$ cat config.mk
export PLATFORM = ihp-sg13g2
export DESIGN_NAME = alu_share_arbiter
export DESIGN_NICKNAME = d
export VERILOG_FILES = /design/src/rtl/alu_share_arbiter.sv
export SDC_FILE = /design/constraint.sdc
export NUM_CORES = 1
export LEC_CHECK = 0
export BUFFER_PORTS_ARGS = -buffer_cell sg13g2_buf_2
export CAP_MARGIN = 15
export CORE_ASPECT_RATIO = 0.5
export CORE_MARGIN = 25
export CORE_UTILIZATION = 50
export DETAILED_ROUTE_END_ITERATION = 10
export PLACE_DENSITY = 0.85
export REMOVE_ABC_BUFFERS = 1
export SETUP_SLACK_MARGIN = 0.15
export SYNTH_ARGS = -nofsm -noshare
export SYNTH_HDL_FRONTEND = slang
export SYNTH_SLANG_ARGS = --single-unit
$ cat constraint.sdc
create_clock -name clk -period 3.09 [get_ports clk]
set_input_delay 0.1545 -clock clk [delete_from_list [all_inputs] [get_ports clk]]
set_output_delay 0.1545 -clock clk [all_outputs]
set_load 0.01 [all_outputs]
$ cat src/rtl/alu_share_arbiter.sv
// Round-robin arbiter that time-shares one external ALU between two requesters.
// Each operation is sequenced IDLE -> EXEC -> RESP; the response carries the requester id and the registered ALU flags.
module alu_share_arbiter #(
    parameter int unsigned WIDTH     = 32,
    parameter logic        PRIO_INIT = 1'b0
) (
    input  logic             clk,
    input  logic             reset,
    input  logic             req0_valid,
    output logic             req0_ready,
    input  logic [WIDTH-1:0] req0_a,
    input  logic [WIDTH-1:0] req0_b,
    input  logic [2:0]       req0_op,
    input  logic             req1_valid,
    output logic             req1_ready,
    input  logic [WIDTH-1:0] req1_a,
    input  logic [WIDTH-1:0] req1_b,
    input  logic [2:0]       req1_op,
    output logic             rsp_valid,
    input  logic             rsp_ready,
    output logic             rsp_id,
    output logic [WIDTH-1:0] rsp_result,
    output logic             rsp_cout,
    output logic             rsp_zero,
    output logic             rsp_err,
    output logic             busy,
    output logic [WIDTH-1:0] alu_a,
    output logic [WIDTH-1:0] alu_b,
    output logic [2:0]       alu_op,
    output logic             alu_cin,
    input  logic [WIDTH-1:0] alu_result,
    input  logic             alu_cout,
    input  logic             alu_zero
);

    typedef enum logic [1:0] {IDLE, EXEC, RESP} state_t;

    state_t           state_q;
    logic             last_grant_q;
    logic [WIDTH-1:0] a_q, b_q;
    logic [2:0]       op_q;
    logic             id_q;
    logic             rsp_valid_q, rsp_id_q, rsp_cout_q, rsp_zero_q, rsp_err_q;
    logic [WIDTH-1:0] rsp_result_q;

    logic grant0, grant1, op_illegal, op_sub;

    // On a tie the requester that did not win last time is granted.
    always_comb begin
        grant0 = 1'b0;
        grant1 = 1'b0;
        if (state_q == IDLE && !reset) begin
            if (req0_valid && req1_valid) begin
                grant0 = last_grant_q;
                grant1 = !last_grant_q;
            end else begin
                grant0 = req0_valid;
                grant1 = req1_valid;
            end
        end
    end

    assign op_illegal = (op_q == 3'b011) || (op_q == 3'b100) || (op_q == 3'b101);
    assign op_sub     = (op_q == 3'b110) || (op_q == 3'b111);

    always_comb begin
        alu_a   = '0;
        alu_b   = '0;
        alu_op  = '0;
        alu_cin = 1'b0;
        if (state_q == EXEC) begin
            alu_a   = a_q;
            alu_b   = b_q;
            alu_op  = op_illegal ? 3'b000 : op_q;
            alu_cin = op_sub;
        end
    end

    always_ff @(posedge clk) begin
        if (reset) begin
            state_q      <= IDLE;
            last_grant_q <= ~PRIO_INIT;
            a_q          <= '0;
            b_q          <= '0;
            op_q         <= '0;
            id_q         <= 1'b0;
            rsp_valid_q  <= 1'b0;
            rsp_id_q     <= 1'b0;
            rsp_result_q <= '0;
            rsp_cout_q   <= 1'b0;
            rsp_zero_q   <= 1'b0;
            rsp_err_q    <= 1'b0;
        end else begin
            case (state_q)
                IDLE: begin
                    if (grant0 || grant1) begin
                        a_q          <= grant1 ? req1_a  : req0_a;
                        b_q          <= grant1 ? req1_b  : req0_b;
                        op_q         <= grant1 ? req1_op : req0_op;
                        id_q         <= grant1;
                        last_grant_q <= grant1;
                        state_q      <= EXEC;
                    end
                end
                EXEC: begin
                    rsp_valid_q <= 1'b1;
                    rsp_id_q    <= id_q;
                    if (op_illegal) begin
                        rsp_result_q <= '0;
                        rsp_cout_q   <= 1'b0;
                        rsp_zero_q   <= 1'b1;
                        rsp_err_q    <= 1'b1;
                    end else begin
                        rsp_result_q <= alu_result;
                        rsp_cout_q   <= alu_cout;
                        rsp_zero_q   <= alu_zero;
                        rsp_err_q    <= 1'b0;
                    end
                    state_q <= RESP;
                end
                RESP: begin
                    if (rsp_ready) begin
                        rsp_valid_q <= 1'b0;
                        state_q     <= IDLE;
                    end
                end
                default: state_q <= IDLE;
            endcase
        end
    end

    assign req0_ready = grant0;
    assign req1_ready = grant1;
    assign rsp_valid  = rsp_valid_q;
    assign rsp_id     = rsp_id_q;
    assign rsp_result = rsp_result_q;
    assign rsp_cout   = rsp_cout_q;
    assign rsp_zero   = rsp_zero_q;
    assign rsp_err    = rsp_err_q;
    assign busy       = (state_q != IDLE);

endmodule

==> flow_results.xml, run 1 <==
<?xml version="1.0" encoding="UTF-8"?>
<metrics>
  <group name="floorplanning">
    <metric name="die_x" unit="um">247</metric>
    <metric name="dieHeight" unit="um">149</metric>
    <metric name="placementRows" unit="">25</metric>
    <metric name="core_area" unit="sq um">18600</metric>
    <metric name="start_util" unit="%">52.4</metric>
    <metric name="top_level_ports" unit="">281</metric>
    <metric name="design.die.area" unit="sq um">36800</metric>
    <metric name="num_tap_cells" unit="">0</metric>
  </group>
  <group name="placed_design">
    <metric name="worst_setup_slack_post_dpl" unit="ns">1.27</metric>
    <metric name="place.detailed.hpwl" unit="um">24300</metric>
    <metric name="globalplace.congestion" unit="">0.552</metric>
    <metric name="portBuffers" unit="">280</metric>
  </group>
  <group name="status">
    <metric name="failed_checks" unit="">fanout limit</metric>
    <metric name="status" unit="">complete, but fails checks</metric>
  </group>
  <group name="critical_path">
    <metric name="critical_path_arrival" unit="ns">2.03</metric>
    <metric name="crit_fanout" unit="">8</metric>
    <metric name="required" unit="ns">3.23</metric>
    <metric name="setup.worst_path.end" unit="">b_q[11]$_SDFFE_PP0P_</metric>
    <metric name="critical_path.startpoint_type" unit="">flip-flop</metric>
    <metric name="timing.critical_path.from" unit="">state_q[1]$_SDFFE_PP0P_</metric>
    <metric name="path_depth_of_the_worst_reg2reg_path" unit="">8</metric>
    <metric name="endpoint_kind" unit="">flip-flop</metric>
    <metric name="reg2reg_slack" unit="ns">1.20</metric>
    <metric name="r2r-start" unit="">state_q[1]$_SDFFE_PP0P_</metric>
    <metric name="crit_type" unit="">flip-flop to flip-flop</metric>
    <metric name="critical_path.reg2reg.endpoint" unit="">b_q[11]$_SDFFE_PP0P_</metric>
  </group>
  <group name="cells_and_area">
    <metric name="seqCellArea" unit="sq um">5290</metric>
    <metric name="post_route_cells_drive_above_1_share" unit="%">29.9</metric>
    <metric name="syn2layout_area_growth" unit="%">42.2</metric>
    <metric name="antenna_diode_count" unit="">0</metric>
    <metric name="nets" unit="">1203</metric>
    <metric name="multi_input_logic_area" unit="sq um">3470</metric>
    <metric name="filler_cell_count" unit="">847</metric>
    <metric name="layout_commonest_cell" unit="">buf_2</metric>
    <metric name="finalCoreUtilization" unit="%">74.5</metric>
    <metric name="most-common-layout-cells" unit="">280 x buf_2, 108 x dfrbpq_1, 108 x tiehi, 100 x nor2_1, 80 x buf_1</metric>
  </group>
  <group name="synthesis">
    <metric name="postSynthAreaPerCell" unit="sq um">16.2</metric>
    <metric name="postSynthCellCount" unit="">602</metric>
    <metric name="synth_top_area_share" unit="%">54.3</metric>
    <metric name="total_number_of_yosys_warnings" unit="">1</metric>
    <metric name="synth_sequential_area_ratio" unit="%">54.3</metric>
    <metric name="cell_types_occupying_the_most_area_after_synthesis" unit="">dfrbpq_1 54%, a221oi_1 10%, nor2_1 7.4%, a21oi_1 5.5%, nand2_1 5.3%</metric>
    <metric name="syn-cell-area" unit="sq um">9750</metric>
    <metric name="number_of_synthesized_register_bits" unit="">108</metric>
    <metric name="synth_area_leader_cell" unit="">dfrbpq_1</metric>
    <metric name="synth_cell_types" unit="">25</metric>
  </group>
  <group name="timing">
    <metric name="final-max-slew-violation-count" unit="">0</metric>
    <metric name="pins_over_their_fanout_limit" unit="">1</metric>
    <metric name="totalNegativeSetupSlack" unit="ns">0</metric>
    <metric name="finalHoldViolations" unit="">0</metric>
    <metric name="tightestPinTransition" unit="ns">0.360</metric>
    <metric name="setup_viol_count_final" unit="">0</metric>
    <metric name="grt_setup_unrepaired" unit="">no</metric>
    <metric name="maxSlewHeadroom" unit="%">85.7</metric>
    <metric name="post-route-min-period" unit="ns">1.89</metric>
    <metric name="timing.final.ws_setup" unit="ns">1.20</metric>
    <metric name="timing.final.crit_share" unit="%">61.3</metric>
    <metric name="fmax" unit="GHz">0.528</metric>
    <metric name="clock_skew" unit="ns">0.00801</metric>
  </group>
  <group name="cts">
    <metric name="cts_inserted_buffers" unit="">17</metric>
    <metric name="cts_repair_resize_count" unit="">0</metric>
    <metric name="cts_hold_bufs" unit="">1</metric>
    <metric name="ctsRootBufferMaster" unit="">buf_8</metric>
    <metric name="cts_setup_buffers" unit="">0</metric>
    <metric name="clkTransAtPathRegs" unit="ns">0.03</metric>
    <metric name="clk-insertion-delay-late" unit="ns">0.29</metric>
    <metric name="clock_tree.htree_level_count" unit="">4</metric>
    <metric name="cts_sinks" unit="">108</metric>
    <metric name="cts_tree" unit="">built</metric>
    <metric name="clock_path_buffers" unit="">2</metric>
  </group>
  <group name="drt">
    <metric name="routed_via_density" unit="">5.51</metric>
    <metric name="post-route-drc-count" unit="">0</metric>
    <metric name="detail_route.first_pass.iterations" unit="">5</metric>
    <metric name="vias" unit="">5682</metric>
    <metric name="starting_drt_drc_count" unit="">512</metric>
    <metric name="wirelength" unit="um">28400</metric>
    <metric name="ant_nets" unit="">0</metric>
    <metric name="wl_per_cell" unit="um">27.5</metric>
  </group>
  <group name="min_path">
    <metric name="worstHoldPathType" unit="">input port to flip-flop</metric>
    <metric name="hold_startpoint" unit="">req0_a[29]</metric>
  </group>
  <group name="job">
    <metric name="drv.max_cap_violation_count" unit="">0</metric>
  </group>
  <group name="global_routing">
    <metric name="grt_max_degree" unit="">17</metric>
    <metric name="grt_first_pass_wirelength" unit="um">41100</metric>
    <metric name="first_global_vias" unit="">5532</metric>
    <metric name="grt_overflow" unit="">0</metric>
    <metric name="grt.total_usage" unit="%">9.79</metric>
    <metric name="grt_antenna_before_repair" unit="">0</metric>
  </group>
  <group name="power">
    <metric name="leakagePower" unit="nW">390</metric>
    <metric name="power_dens_cells" unit="nW/um^2">264</metric>
    <metric name="ir_drop" unit="mV">21.5</metric>
  </group>
</metrics>
[power by group]
group / internal [mW] / switching (mW)
clock: 0.778 / 0.384
sequential: 2.04 / 0.0263
combinational: 0.180 / 0.253
total: 3.00 / 0.664
[metrics by stage]
stage | cell area [sq um] | hold slack (ns) | cells | total power [mW]
floorplan | 9950 | 0.207 | 650 | 2.31
CTS | 13900 | 0.0142 | 1032 | 3.68
detailed placement | 13100 | 0.289 | 1010 | 2.51
finish | 13900 | 0.0446 | 1032 | 3.66
global route | 13900 | 0.0167 | 1032 | 3.79
global placement | 13100 | 0.283 | 1010 | 2.49
[cells by family (layout without fill, tap and decap cells)]
family,count (synthesis),after routing,synth area share [%]
simple gates,188,188,14.5
compound gates,173,173,21.1
buf+inv,132,455,10.0
flops,108,108,54.3
other cells,1,108,0.0745
[registers in the layout, indices dropped and copies added, names as in the netlist]
signal and cells:
a_q 32, b_q 32, id_q 1, last_grant_q 1
op_q 3, rsp_cout 1, rsp_err 1, rsp_id 1
rsp_result 32, rsp_valid 1, rsp_zero 1, state_q 2
[critical path, stage by stage (launching register included)]
cell	delay [ns]
dfrbpq_1	0.21
nor3_2	0.14
nand3_1	0.34
inv_4	0.12
buf_1	0.17
buf_1	0.21
buf_1	0.25
a21oi_2	0.11
a221oi_1	0.17
[how the worst min path moves through the flow]
stage	cells after the start	end	slack, ns
after floorplan	1	rsp_id$_SDFFE_PP0P_	0.21
after global routing	3	a_q[18]$_SDFFE_PP0P_	0.02
after detailed placement	2	rsp_id$_SDFFE_PP0P_	0.29
after CTS	3	rsp_result[1]$_SDFFE_PP0P_	0.01
after global placement	2	rsp_id$_SDFFE_PP0P_	0.28
final	3	a_q[29]$_SDFFE_PP0P_	0.04
[cells in the mapped netlist]
| cell type | instances |
|---|---|
| dfrbpq_1 | 108 |
| nor3_2 | 1 |
| nand3_1 | 1 |
| nor2_1 | 100 |
| a22oi_1 | 33 |
| nand3b_1 | 1 |
| a21oi_2 | 10 |
| and2_1 | 2 |
| a21oi_1 | 59 |
| nor3_1 | 2 |
| a221oi_1 | 69 |
| buf_16 | 1 |
| tiehi | 1 |
| buf_8 | 2 |
| buf_1 | 35 |
| inv_4 | 1 |
| buf_2 | 14 |
| o21ai_1 | 2 |
| nor2b_1 | 2 |
| and3_1 | 2 |
| buf_4 | 7 |
| nand2b_1 | 5 |
| inv_1 | 72 |
| nand2_1 | 71 |
| or2_1 | 1 |
[final cells by class]
type	instances	area share (%)
tie	108	5.66
clock buffer	17	5.41
multi-input combinational	361	25.1
timing repair buffer	361	22.6
inverter	73	2.91
sequential	108	38.2
clock inverter	4	0.157
[per-layer routing]
| layer | routed length, um | vias to the layer above | track usage (%) |
|---|---|---|---|
| Metal5 | 0 | - | 0 |
| Metal4 | 1370 | 0 | 0.433 |
| Metal2 | 17800 | 2572 | 29.6 |
| Metal3 | 9220 | 214 | 11.5 |
| Metal1 | - | 2896 | - |
(Power assumes the default switching activity.)
==> run 2: changes to the inputs <==
--- a/config.mk
+++ b/config.mk
@@ -9,9 +9,9 @@
 export CAP_MARGIN = 15
 export CORE_ASPECT_RATIO = 0.5
 export CORE_MARGIN = 25
-export CORE_UTILIZATION = 50
+export CORE_UTILIZATION = 44
 export DETAILED_ROUTE_END_ITERATION = 10
-export PLACE_DENSITY = 0.85
+export PLACE_DENSITY = 0.79
 export REMOVE_ABC_BUFFERS = 1
 export SETUP_SLACK_MARGIN = 0.15
 export SYNTH_ARGS = -nofsm -noshare
==> constraint.sdc (replaced) <==
create_clock -name clk -period 1.55 [get_ports clk]
set_input_delay 0.0775 -clock clk [delete_from_list [all_inputs] [get_ports clk]]
set_output_delay 0.0775 -clock clk [all_outputs]
set_load 0.01 [all_outputs]
==> flow_results.xml, run 2 (synthesis gave the netlist of run 1 again) <==
<?xml version="1.0" encoding="UTF-8"?>
<metrics>
  <group name="status">
    <metric name="status" unit="">complete, but fails checks</metric>
    <metric name="failed_checks" unit="">fanout limit</metric>
  </group>
  <group name="timing">
    <metric name="pins_over_their_fanout_limit" unit="">1</metric>
    <metric name="finalHoldViolations" unit="">0</metric>
    <metric name="timing.final.crit_share" unit="%">84.2</metric>
    <metric name="setup_viol_count_final" unit="">0</metric>
    <metric name="post-route-min-period" unit="ns">1.31</metric>
    <metric name="fmax" unit="GHz">0.766</metric>
    <metric name="tightestPinTransition" unit="ns">0.202</metric>
    <metric name="maxSlewHeadroom" unit="%">91.9</metric>
    <metric name="timing.final.ws_setup" unit="ns">0.245</metric>
    <metric name="clock_skew" unit="ns">0.00960</metric>
    <metric name="grt_setup_unrepaired" unit="">yes</metric>
    <metric name="final-max-slew-violation-count" unit="">0</metric>
  </group>
  <group name="critical_path">
    <metric name="timing.critical_path.slowest_cell_delay" unit="ns">0.22</metric>
    <metric name="path_depth_of_the_worst_reg2reg_path" unit="">6</metric>
    <metric name="reg2reg_slack" unit="ns">0.25</metric>
    <metric name="crit_fanout" unit="">8</metric>
    <metric name="timing.critical_path.buf_inv" unit="">2</metric>
    <metric name="critical_path_cell_count" unit="">5</metric>
    <metric name="timing.critical_path.max_delay_family" unit="">simple AND/OR/NAND/NOR gates</metric>
    <metric name="timing.critical_path.mode_cell" unit="">buf_2</metric>
    <metric name="r2r-start" unit="">state_q[0]$_SDFFE_PP0P_</metric>
    <metric name="critical_path_arrival" unit="ns">1.23</metric>
    <metric name="endpoint_kind" unit="">output pin</metric>
    <metric name="required" unit="ns">1.47</metric>
    <metric name="crit_type" unit="">flip-flop to output pin</metric>
    <metric name="critical_path.startpoint_type" unit="">flip-flop</metric>
    <metric name="worstPathCellList" unit="">nor2b_1 &gt; and3_2 &gt; buf_2 &gt; and2_1 &gt; buf_2</metric>
    <metric name="critical-path-slowest-cell" unit="">and3_2</metric>
    <metric name="critical_path.reg2reg.endpoint" unit="">a_q[11]$_SDFFE_PP0P_</metric>
  </group>
  <group name="cells_and_area">
    <metric name="nets" unit="">1327</metric>
    <metric name="seqCellArea" unit="sq um">5290</metric>
    <metric name="syn2layout_area_growth" unit="%">63.1</metric>
    <metric name="stdcell_area" unit="sq um">15900</metric>
    <metric name="filler_cell_count" unit="">910</metric>
    <metric name="post_route_cells_drive_above_1_share" unit="%">29.0</metric>
    <metric name="most-common-layout-cells" unit="">294 x buf_2, 115 x dlygate4sd3_1, 108 x tiehi, 106 x dfrbpq_1, 100 x nor2_1</metric>
    <metric name="antenna_diode_count" unit="">0</metric>
    <metric name="multi_input_logic_area" unit="sq um">3470</metric>
    <metric name="layout_commonest_cell" unit="">buf_2</metric>
  </group>
  <group name="drt">
    <metric name="routed_via_density" unit="">5.56</metric>
    <metric name="vias" unit="">6423</metric>
    <metric name="starting_drt_drc_count" unit="">587</metric>
    <metric name="wirelength" unit="um">32300</metric>
    <metric name="detail_route.first_pass.iterations" unit="">5</metric>
    <metric name="ant_nets" unit="">0</metric>
    <metric name="wl_per_cell" unit="um">27.9</metric>
    <metric name="post-route-drc-count" unit="">0</metric>
  </group>
  <group name="placed_design">
    <metric name="globalplace.congestion" unit="">0.543</metric>
    <metric name="post_place_instance_area" unit="sq um">13200</metric>
    <metric name="worst_setup_slack_post_dpl" unit="ns">0.127</metric>
    <metric name="place.detailed.hpwl" unit="um">24400</metric>
    <metric name="portBuffers" unit="">280</metric>
  </group>
  <group name="global_routing">
    <metric name="grt_max_degree" unit="">17</metric>
    <metric name="grt_overflow" unit="">0</metric>
    <metric name="grt_first_pass_wirelength" unit="um">47300</metric>
    <metric name="first_global_vias" unit="">6189</metric>
    <metric name="grt.total_usage" unit="%">10.2</metric>
    <metric name="grt_antenna_before_repair" unit="">0</metric>
  </group>
  <group name="power">
    <metric name="pwr-share-clk" unit="%">31.2</metric>
    <metric name="power_dens_cells" unit="nW/um^2">476</metric>
    <metric name="ir_drop" unit="mV">14.4</metric>
    <metric name="power_frac_seq" unit="%">54.5</metric>
    <metric name="internal_power" unit="mW">6.15</metric>
    <metric name="switchingPower" unit="mW">1.41</metric>
    <metric name="switching_share" unit="%">18.6</metric>
    <metric name="share_comb_of_total_power" unit="%">14.4</metric>
    <metric name="leakagePower" unit="nW">489</metric>
  </group>
  <group name="min_path">
    <metric name="timing.hold.worst_endpoint" unit="">b_q[7]$_SDFFE_PP0P_</metric>
    <metric name="cell_depth_of_the_worst_min_delay_path" unit="">3</metric>
    <metric name="hold_startpoint" unit="">req1_b[7]</metric>
    <metric name="worstHoldPathType" unit="">input port to flip-flop</metric>
  </group>
  <group name="cts">
    <metric name="ctsRootBufferMaster" unit="">buf_8</metric>
    <metric name="clk-insertion-delay-late" unit="ns">0.30</metric>
    <metric name="cts_inserted_buffers" unit="">17</metric>
    <metric name="clkTransAtPathRegs" unit="ns">0.03</metric>
    <metric name="cts_tree" unit="">built</metric>
    <metric name="clock_path_buffers" unit="">2</metric>
    <metric name="clock_tree.htree_level_count" unit="">4</metric>
    <metric name="cts_sinks" unit="">108</metric>
  </group>
  <group name="floorplanning">
    <metric name="dieHeight" unit="um">155</metric>
    <metric name="core_area" unit="sq um">21400</metric>
    <metric name="placementRows" unit="">27</metric>
    <metric name="start_util" unit="%">45.5</metric>
    <metric name="design.die.area" unit="sq um">40400</metric>
    <metric name="num_tap_cells" unit="">0</metric>
    <metric name="die_x" unit="um">261</metric>
    <metric name="top_level_ports" unit="">281</metric>
  </group>
  <group name="job">
    <metric name="drv.max_cap_violation_count" unit="">0</metric>
  </group>
</metrics>
[run 2: cell types whose count changed in the layout (fill, tap and decap cells not counted)]
cell	change
and3_2	+1
dfrbpq_2	+2
buf_4	+8
buf_2	+14
buf_1	-13
dlygate4sd3_1	+114
and3_1	-1
buf_8	+1
dfrbpq_1	-2
[run 2: routing by layer]
metal | wire length, um | global-route usage [%] | vias up
Metal1 | - | - | 3150
Metal2 | 19500 | 31.3 | 2898
Metal4 | 3020 | 1.27 | 0
Metal3 | 9790 | 11.0 | 375
Metal5 | 0 | 0 | -
[run 2: layout make-up]
type	count	area share, %
clock buffers	17	4.71
clock inverters	4	0.137
inverters	73	2.53
multi-input cells	361	21.8
flip-flops and latches	108	33.3
tie cells	108	4.93
repair buffers	485	32.5
[run 2: power by group through the flow]
stage / registers, mW / logic [mW] / clock network [mW]
floorplan: 4.15 / 0.461 / 0
global placement: 4.14 / 0.842 / 0
detailed placement: 4.15 / 0.863 / 0
CTS: 4.12 / 1.05 / 2.41
global route: 4.13 / 1.19 / 2.50
finish: 4.12 / 1.09 / 2.36
[run 2: worst max path at each step]
stage | end | slack [ns] | from
after CTS | req1_ready | 0.12 | state_q[1]$_SDFFE_PP0P_
after floorplan | a_q[0]$_SDFFE_PP0P_ | -1.32 | state_q[1]$_SDFFE_PP0P_
after global placement | b_q[1]$_SDFFE_PP0P_ | 0.21 | state_q[1]$_SDFFE_PP0P_
after global routing | alu_op[1] | 0.15 | state_q[0]$_SDFFE_PP0P_
after detailed placement | a_q[1]$_SDFFE_PP0P_ | 0.13 | state_q[1]$_SDFFE_PP0P_
final | alu_op[1] | 0.24 | state_q[0]$_SDFFE_PP0P_
[run 2: metrics by stage]
step,std cells,total power [mW],utilization [%],TNS (ns),hold WS (ns)
2_1_floorplan,650,4.61,-,-126.25,0.130
3_3_place_gp,1016,4.98,61.5,0,0.245
3_5_place_dp,1016,5.01,61.5,0,0.255
4_1_cts,1156,7.58,74.0,0,0.000349
5_1_grt,1156,7.82,74.3,0,0.00176
6_report,1156,7.56,74.3,0,0.00505
[run 2: worst register-to-register path: stages (launching register included)]
cell,delay (ns)
dfrbpq_2,0.20
nor3_2,0.13
nand2b_1,0.17
buf_2,0.16
buf_2,0.13
buf_4,0.11
a221oi_1,0.22
[run 2: timing repair]
item | 4_1_cts | 5_1_grt
gates resized for setup | 0 | 15
endpoints found under the setup margin | 48 | 56
pin swaps | 1 | 3
setup buffers | 4 | 0
hold endpoints to repair | 102 | 0
hold buffers | 115 | 0
==> run 3: changes to the inputs <==
--- a/config.mk
+++ b/config.mk
@@ -5,13 +5,14 @@
 export SDC_FILE = /design/constraint.sdc
 export NUM_CORES = 1
 export LEC_CHECK = 0
+export ABC_AREA = 1
 export BUFFER_PORTS_ARGS = -buffer_cell sg13g2_buf_2
 export CAP_MARGIN = 15
 export CORE_ASPECT_RATIO = 0.5
 export CORE_MARGIN = 25
-export CORE_UTILIZATION = 44
+export CORE_UTILIZATION = 46
 export DETAILED_ROUTE_END_ITERATION = 10
-export PLACE_DENSITY = 0.79
+export PLACE_DENSITY = 0.78
 export REMOVE_ABC_BUFFERS = 1
 export SETUP_SLACK_MARGIN = 0.15
 export SYNTH_ARGS = -nofsm -noshare
==> constraint.sdc (replaced) <==
create_clock -name clk -period 1.08 [get_ports clk]
set_input_delay 0.054 -clock clk [delete_from_list [all_inputs] [get_ports clk]]
set_output_delay 0.054 -clock clk [all_outputs]
set_load 0.01 [all_outputs]
==> flow_results.xml, run 3 <==
<?xml version="1.0" encoding="UTF-8"?>
<metrics>
  <group name="cells_and_area">
    <metric name="syn2layout_area_growth" unit="%">76.4</metric>
    <metric name="antenna_diode_count" unit="">0</metric>
    <metric name="post_route_cells_drive_above_1_share" unit="%">49.8</metric>
    <metric name="layout_commonest_cell" unit="">buf_2</metric>
    <metric name="most-common-layout-cells" unit="">296 x buf_2, 200 x nand2_1, 142 x nand2_2, 108 x tiehi, 106 x dfrbpq_1</metric>
    <metric name="instances_no_fill" unit="">1471</metric>
    <metric name="nets" unit="">1642</metric>
  </group>
  <group name="power">
    <metric name="power_dens_cells" unit="nW/um^2">623</metric>
    <metric name="leakagePower" unit="nW">523</metric>
    <metric name="ir_drop" unit="mV">14.4</metric>
  </group>
  <group name="timing">
    <metric name="finalHoldViolations" unit="">0</metric>
    <metric name="setup_viol_count_final" unit="">168</metric>
    <metric name="timing.final.ws_setup" unit="ns">-0.211</metric>
    <metric name="clock_skew" unit="ns">0.00454</metric>
    <metric name="pins_over_their_fanout_limit" unit="">1</metric>
    <metric name="grt_setup_unrepaired" unit="">yes</metric>
    <metric name="totalNegativeSetupSlack" unit="ns">-16.12</metric>
    <metric name="maxSlewHeadroom" unit="%">90.1</metric>
    <metric name="tightestPinTransition" unit="ns">0.249</metric>
    <metric name="timing.final.crit_share" unit="%">120</metric>
    <metric name="final-max-slew-violation-count" unit="">0</metric>
    <metric name="fmax" unit="GHz">0.774</metric>
    <metric name="post-route-min-period" unit="ns">1.29</metric>
  </group>
  <group name="critical_path">
    <metric name="timing.critical_path.mode_cell" unit="">buf_16</metric>
    <metric name="crit_fanout" unit="">4</metric>
    <metric name="critical_path_arrival" unit="ns">1.46</metric>
    <metric name="timing.critical_path.buf_inv" unit="">5</metric>
    <metric name="timing.critical_path.slowest_cell_delay" unit="ns">0.21</metric>
    <metric name="required" unit="ns">1.25</metric>
    <metric name="endpoint_kind" unit="">flip-flop</metric>
    <metric name="critical-path-slowest-cell" unit="">dfrbpq_2</metric>
    <metric name="crit_type" unit="">flip-flop to flip-flop</metric>
    <metric name="timing.critical_path.max_delay_family" unit="">simple AND/OR/NAND/NOR gates</metric>
    <metric name="worstPathCellList" unit="">nor3_2 &gt; nand2_2 &gt; buf_8 &gt; inv_8 &gt; buf_16 &gt; buf_16 &gt; buf_1 &gt; nand2_1 &gt; nor2b_1 &gt; nor2_1</metric>
    <metric name="critical_path.startpoint_type" unit="">flip-flop</metric>
  </group>
  <group name="drt">
    <metric name="ant_nets" unit="">0</metric>
    <metric name="detail_route.first_pass.iterations" unit="">5</metric>
    <metric name="metal4_wirelength" unit="um">7580</metric>
    <metric name="starting_drt_drc_count" unit="">1187</metric>
    <metric name="wirelength" unit="um">49200</metric>
    <metric name="route.metal3.wl" unit="um">15100</metric>
    <metric name="routed_via_density" unit="">6.01</metric>
    <metric name="vias" unit="">8835</metric>
    <metric name="wl_per_cell" unit="um">33.4</metric>
    <metric name="post-route-drc-count" unit="">0</metric>
    <metric name="metal2_length" unit="um">26500</metric>
    <metric name="highest_layer" unit="">Metal5</metric>
  </group>
  <group name="min_path">
    <metric name="worstHoldPathType" unit="">input port to flip-flop</metric>
  </group>
  <group name="global_routing">
    <metric name="grt_max_degree" unit="">17</metric>
    <metric name="grt_first_pass_wirelength" unit="um">59800</metric>
    <metric name="grt.total_usage" unit="%">11.6</metric>
    <metric name="first_global_vias" unit="">7807</metric>
    <metric name="grt_overflow" unit="">0</metric>
    <metric name="grt_antenna_before_repair" unit="">0</metric>
  </group>
  <group name="floorplanning">
    <metric name="dieHeight" unit="um">164</metric>
    <metric name="design.die.area" unit="sq um">45300</metric>
    <metric name="die_x" unit="um">277</metric>
    <metric name="placementRows" unit="">29</metric>
    <metric name="num_tap_cells" unit="">0</metric>
    <metric name="top_level_ports" unit="">281</metric>
    <metric name="start_util" unit="%">47.8</metric>
    <metric name="core_area" unit="sq um">24800</metric>
  </group>
  <group name="cts">
    <metric name="clock_tree.htree_level_count" unit="">4</metric>
    <metric name="clk-insertion-delay-late" unit="ns">0.30</metric>
    <metric name="cts_tree" unit="">built</metric>
    <metric name="clock_path_buffers" unit="">2</metric>
    <metric name="clkTransAtPathRegs" unit="ns">0.03</metric>
    <metric name="ctsRootBufferMaster" unit="">buf_8</metric>
    <metric name="cts_sinks" unit="">108</metric>
    <metric name="cts_inserted_buffers" unit="">17</metric>
  </group>
  <group name="synthesis">
    <metric name="syn-cell-area" unit="sq um">11900</metric>
    <metric name="number_of_synthesized_register_bits" unit="">108</metric>
    <metric name="synth_cell_types" unit="">19</metric>
    <metric name="synth_sequential_area_ratio" unit="%">44.6</metric>
    <metric name="synth_top_area_share" unit="%">44.6</metric>
    <metric name="top_reg_cell_synth" unit="">dfrbpq_1</metric>
    <metric name="cell_types_occupying_the_most_area_after_synthesis" unit="">dfrbpq_1 45%, nand2_1 20%, nor2_1 8.4%, nand3_1 5.2%, nor2b_1 5.2%</metric>
    <metric name="synth_area_leader_cell" unit="">dfrbpq_1</metric>
    <metric name="total_number_of_yosys_warnings" unit="">1</metric>
    <metric name="postSynthAreaPerCell" unit="sq um">13.0</metric>
    <metric name="postSynthCellCount" unit="">915</metric>
    <metric name="netlist_top_cells_count" unit="">320 x nand2_1, 138 x nor2_1, 108 x dfrbpq_1, 77 x inv_1</metric>
    <metric name="synthMostInstantiatedCell" unit="">nand2_1</metric>
  </group>
  <group name="placed_design">
    <metric name="portBuffers" unit="">280</metric>
    <metric name="placed_cells" unit="">1351</metric>
    <metric name="globalplace.congestion" unit="">0.532</metric>
    <metric name="place.detailed.hpwl" unit="um">27200</metric>
  </group>
  <group name="status">
    <metric name="failed_checks" unit="">fanout limit, setup timing</metric>
    <metric name="status" unit="">complete, but fails checks</metric>
  </group>
  <group name="job">
    <metric name="drv.max_cap_violation_count" unit="">0</metric>
  </group>
</metrics>
-- run 3: cell types whose count changed after synthesis, sizes merged, moves of 3 or more --
cell / change
nand2: +271
a221oi: -68
nand3: +67
nor2b: +66
nor2: +38
a22oi: -33
a21oi: -31
buf: +7
inv: +5
nand2b: -3
-- run 3: kinds of logic (layout without fill, tap and decap cells) --
kind of cell	Yosys count	count (layout)	synth area share, %
AOI/OAI and AO/OA	43	43	3.33
other	1	108	0.0611
and+or+nand+nor	619	619	40.7
buffers and inverters	144	593	11.3
DFF	108	108	44.6
-- run 3: timing repair --
| item | CTS | global route |
|---|---|---|
| gates cloned | 0 | 0 |
| gates resized for setup | 291 | 192 |
| setup endpoints to repair | 166 | 178 |
| hold endpoints to repair | 57 | 3 |
| setup buffers | 20 | 19 |
| pin swaps | 37 | 45 |
| hold buffers | 57 | 3 |
-- run 3: final timing paths --
path | startpoint | endpoint | slack, ns | depth (start not counted)
worst max-delay path | state_q[0]$_SDFFE_PP0P_ | b_q[3]$_SDFFE_PP0P_ | -0.21 | 10
worst min-delay path | req1_a[8] | a_q[8]$_SDFFE_PP0P_ | 0.003 | 4
worst max register to register | state_q[0]$_SDFFE_PP0P_ | b_q[3]$_SDFFE_PP0P_ | -0.21 | 10
worst min register to register | rsp_result[18]$_SDFFE_PP0P_ | rsp_result[18]$_SDFFE_PP0P_ | 0.31 | 2
-- run 3: metal layers --
metal	global-route usage [%]	up-vias
Metal2	34.5	4154
Metal5	0	-
Metal3	12.6	811
Metal4	2.31	17
Metal1	-	3853
-- run 3: cell type report --
cell class / instances / area [sq um]
Inverter: 78 / 457
Tie cell: 108 / 784
Clock inverter: 4 / 21.8
Fill cell: 716 / 3890
Clock buffer: 17 / 749
Multi-Input combinational cell: 662 / 6310
Timing Repair Buffer: 494 / 7320
Sequential cell: 108 / 5290
-- run 3: report_power, final --
part | total (mW) | switching, mW | internal, mW
logic | 3.45 | 1.65 | 1.79
clock network | 3.54 | 1.31 | 2.23
registers | 6.06 | 0.123 | 5.93
-- run 3: metrics by stage --
| stage | utilization (%) | area [sq um] | hold WS, ns | total power, mW | setup slack (ns) |
|---|---|---|---|---|---|
| 2_1_floorplan | - | 11700 | 0.107 | 7.04 | -1.93 |
| 3_3_place_gp | 62.9 | 15600 | 0.207 | 7.88 | 0.0261 |
| 3_5_place_dp | 62.9 | 15600 | 0.208 | 7.93 | -0.142 |
| 4_1_cts | 78.7 | 19500 | 0.000510 | 12.2 | -0.0827 |
| 5_1_grt | 84.3 | 20900 | -0.00729 | 13.4 | -0.302 |
| 6_report | 84.3 | 20900 | 0.00295 | 13.0 | -0.211 |
-- run 3: worst reg2reg max path: stages, from the launching register on --
cell	delay, ns
dfrbpq_2	0.21
nor3_2	0.15
nand2_2	0.17
buf_8	0.12
inv_8	0.04
buf_16	0.08
buf_16	0.06
buf_1	0.09
nand2_1	0.06
nor2b_1	0.09
nor2_1	0.09
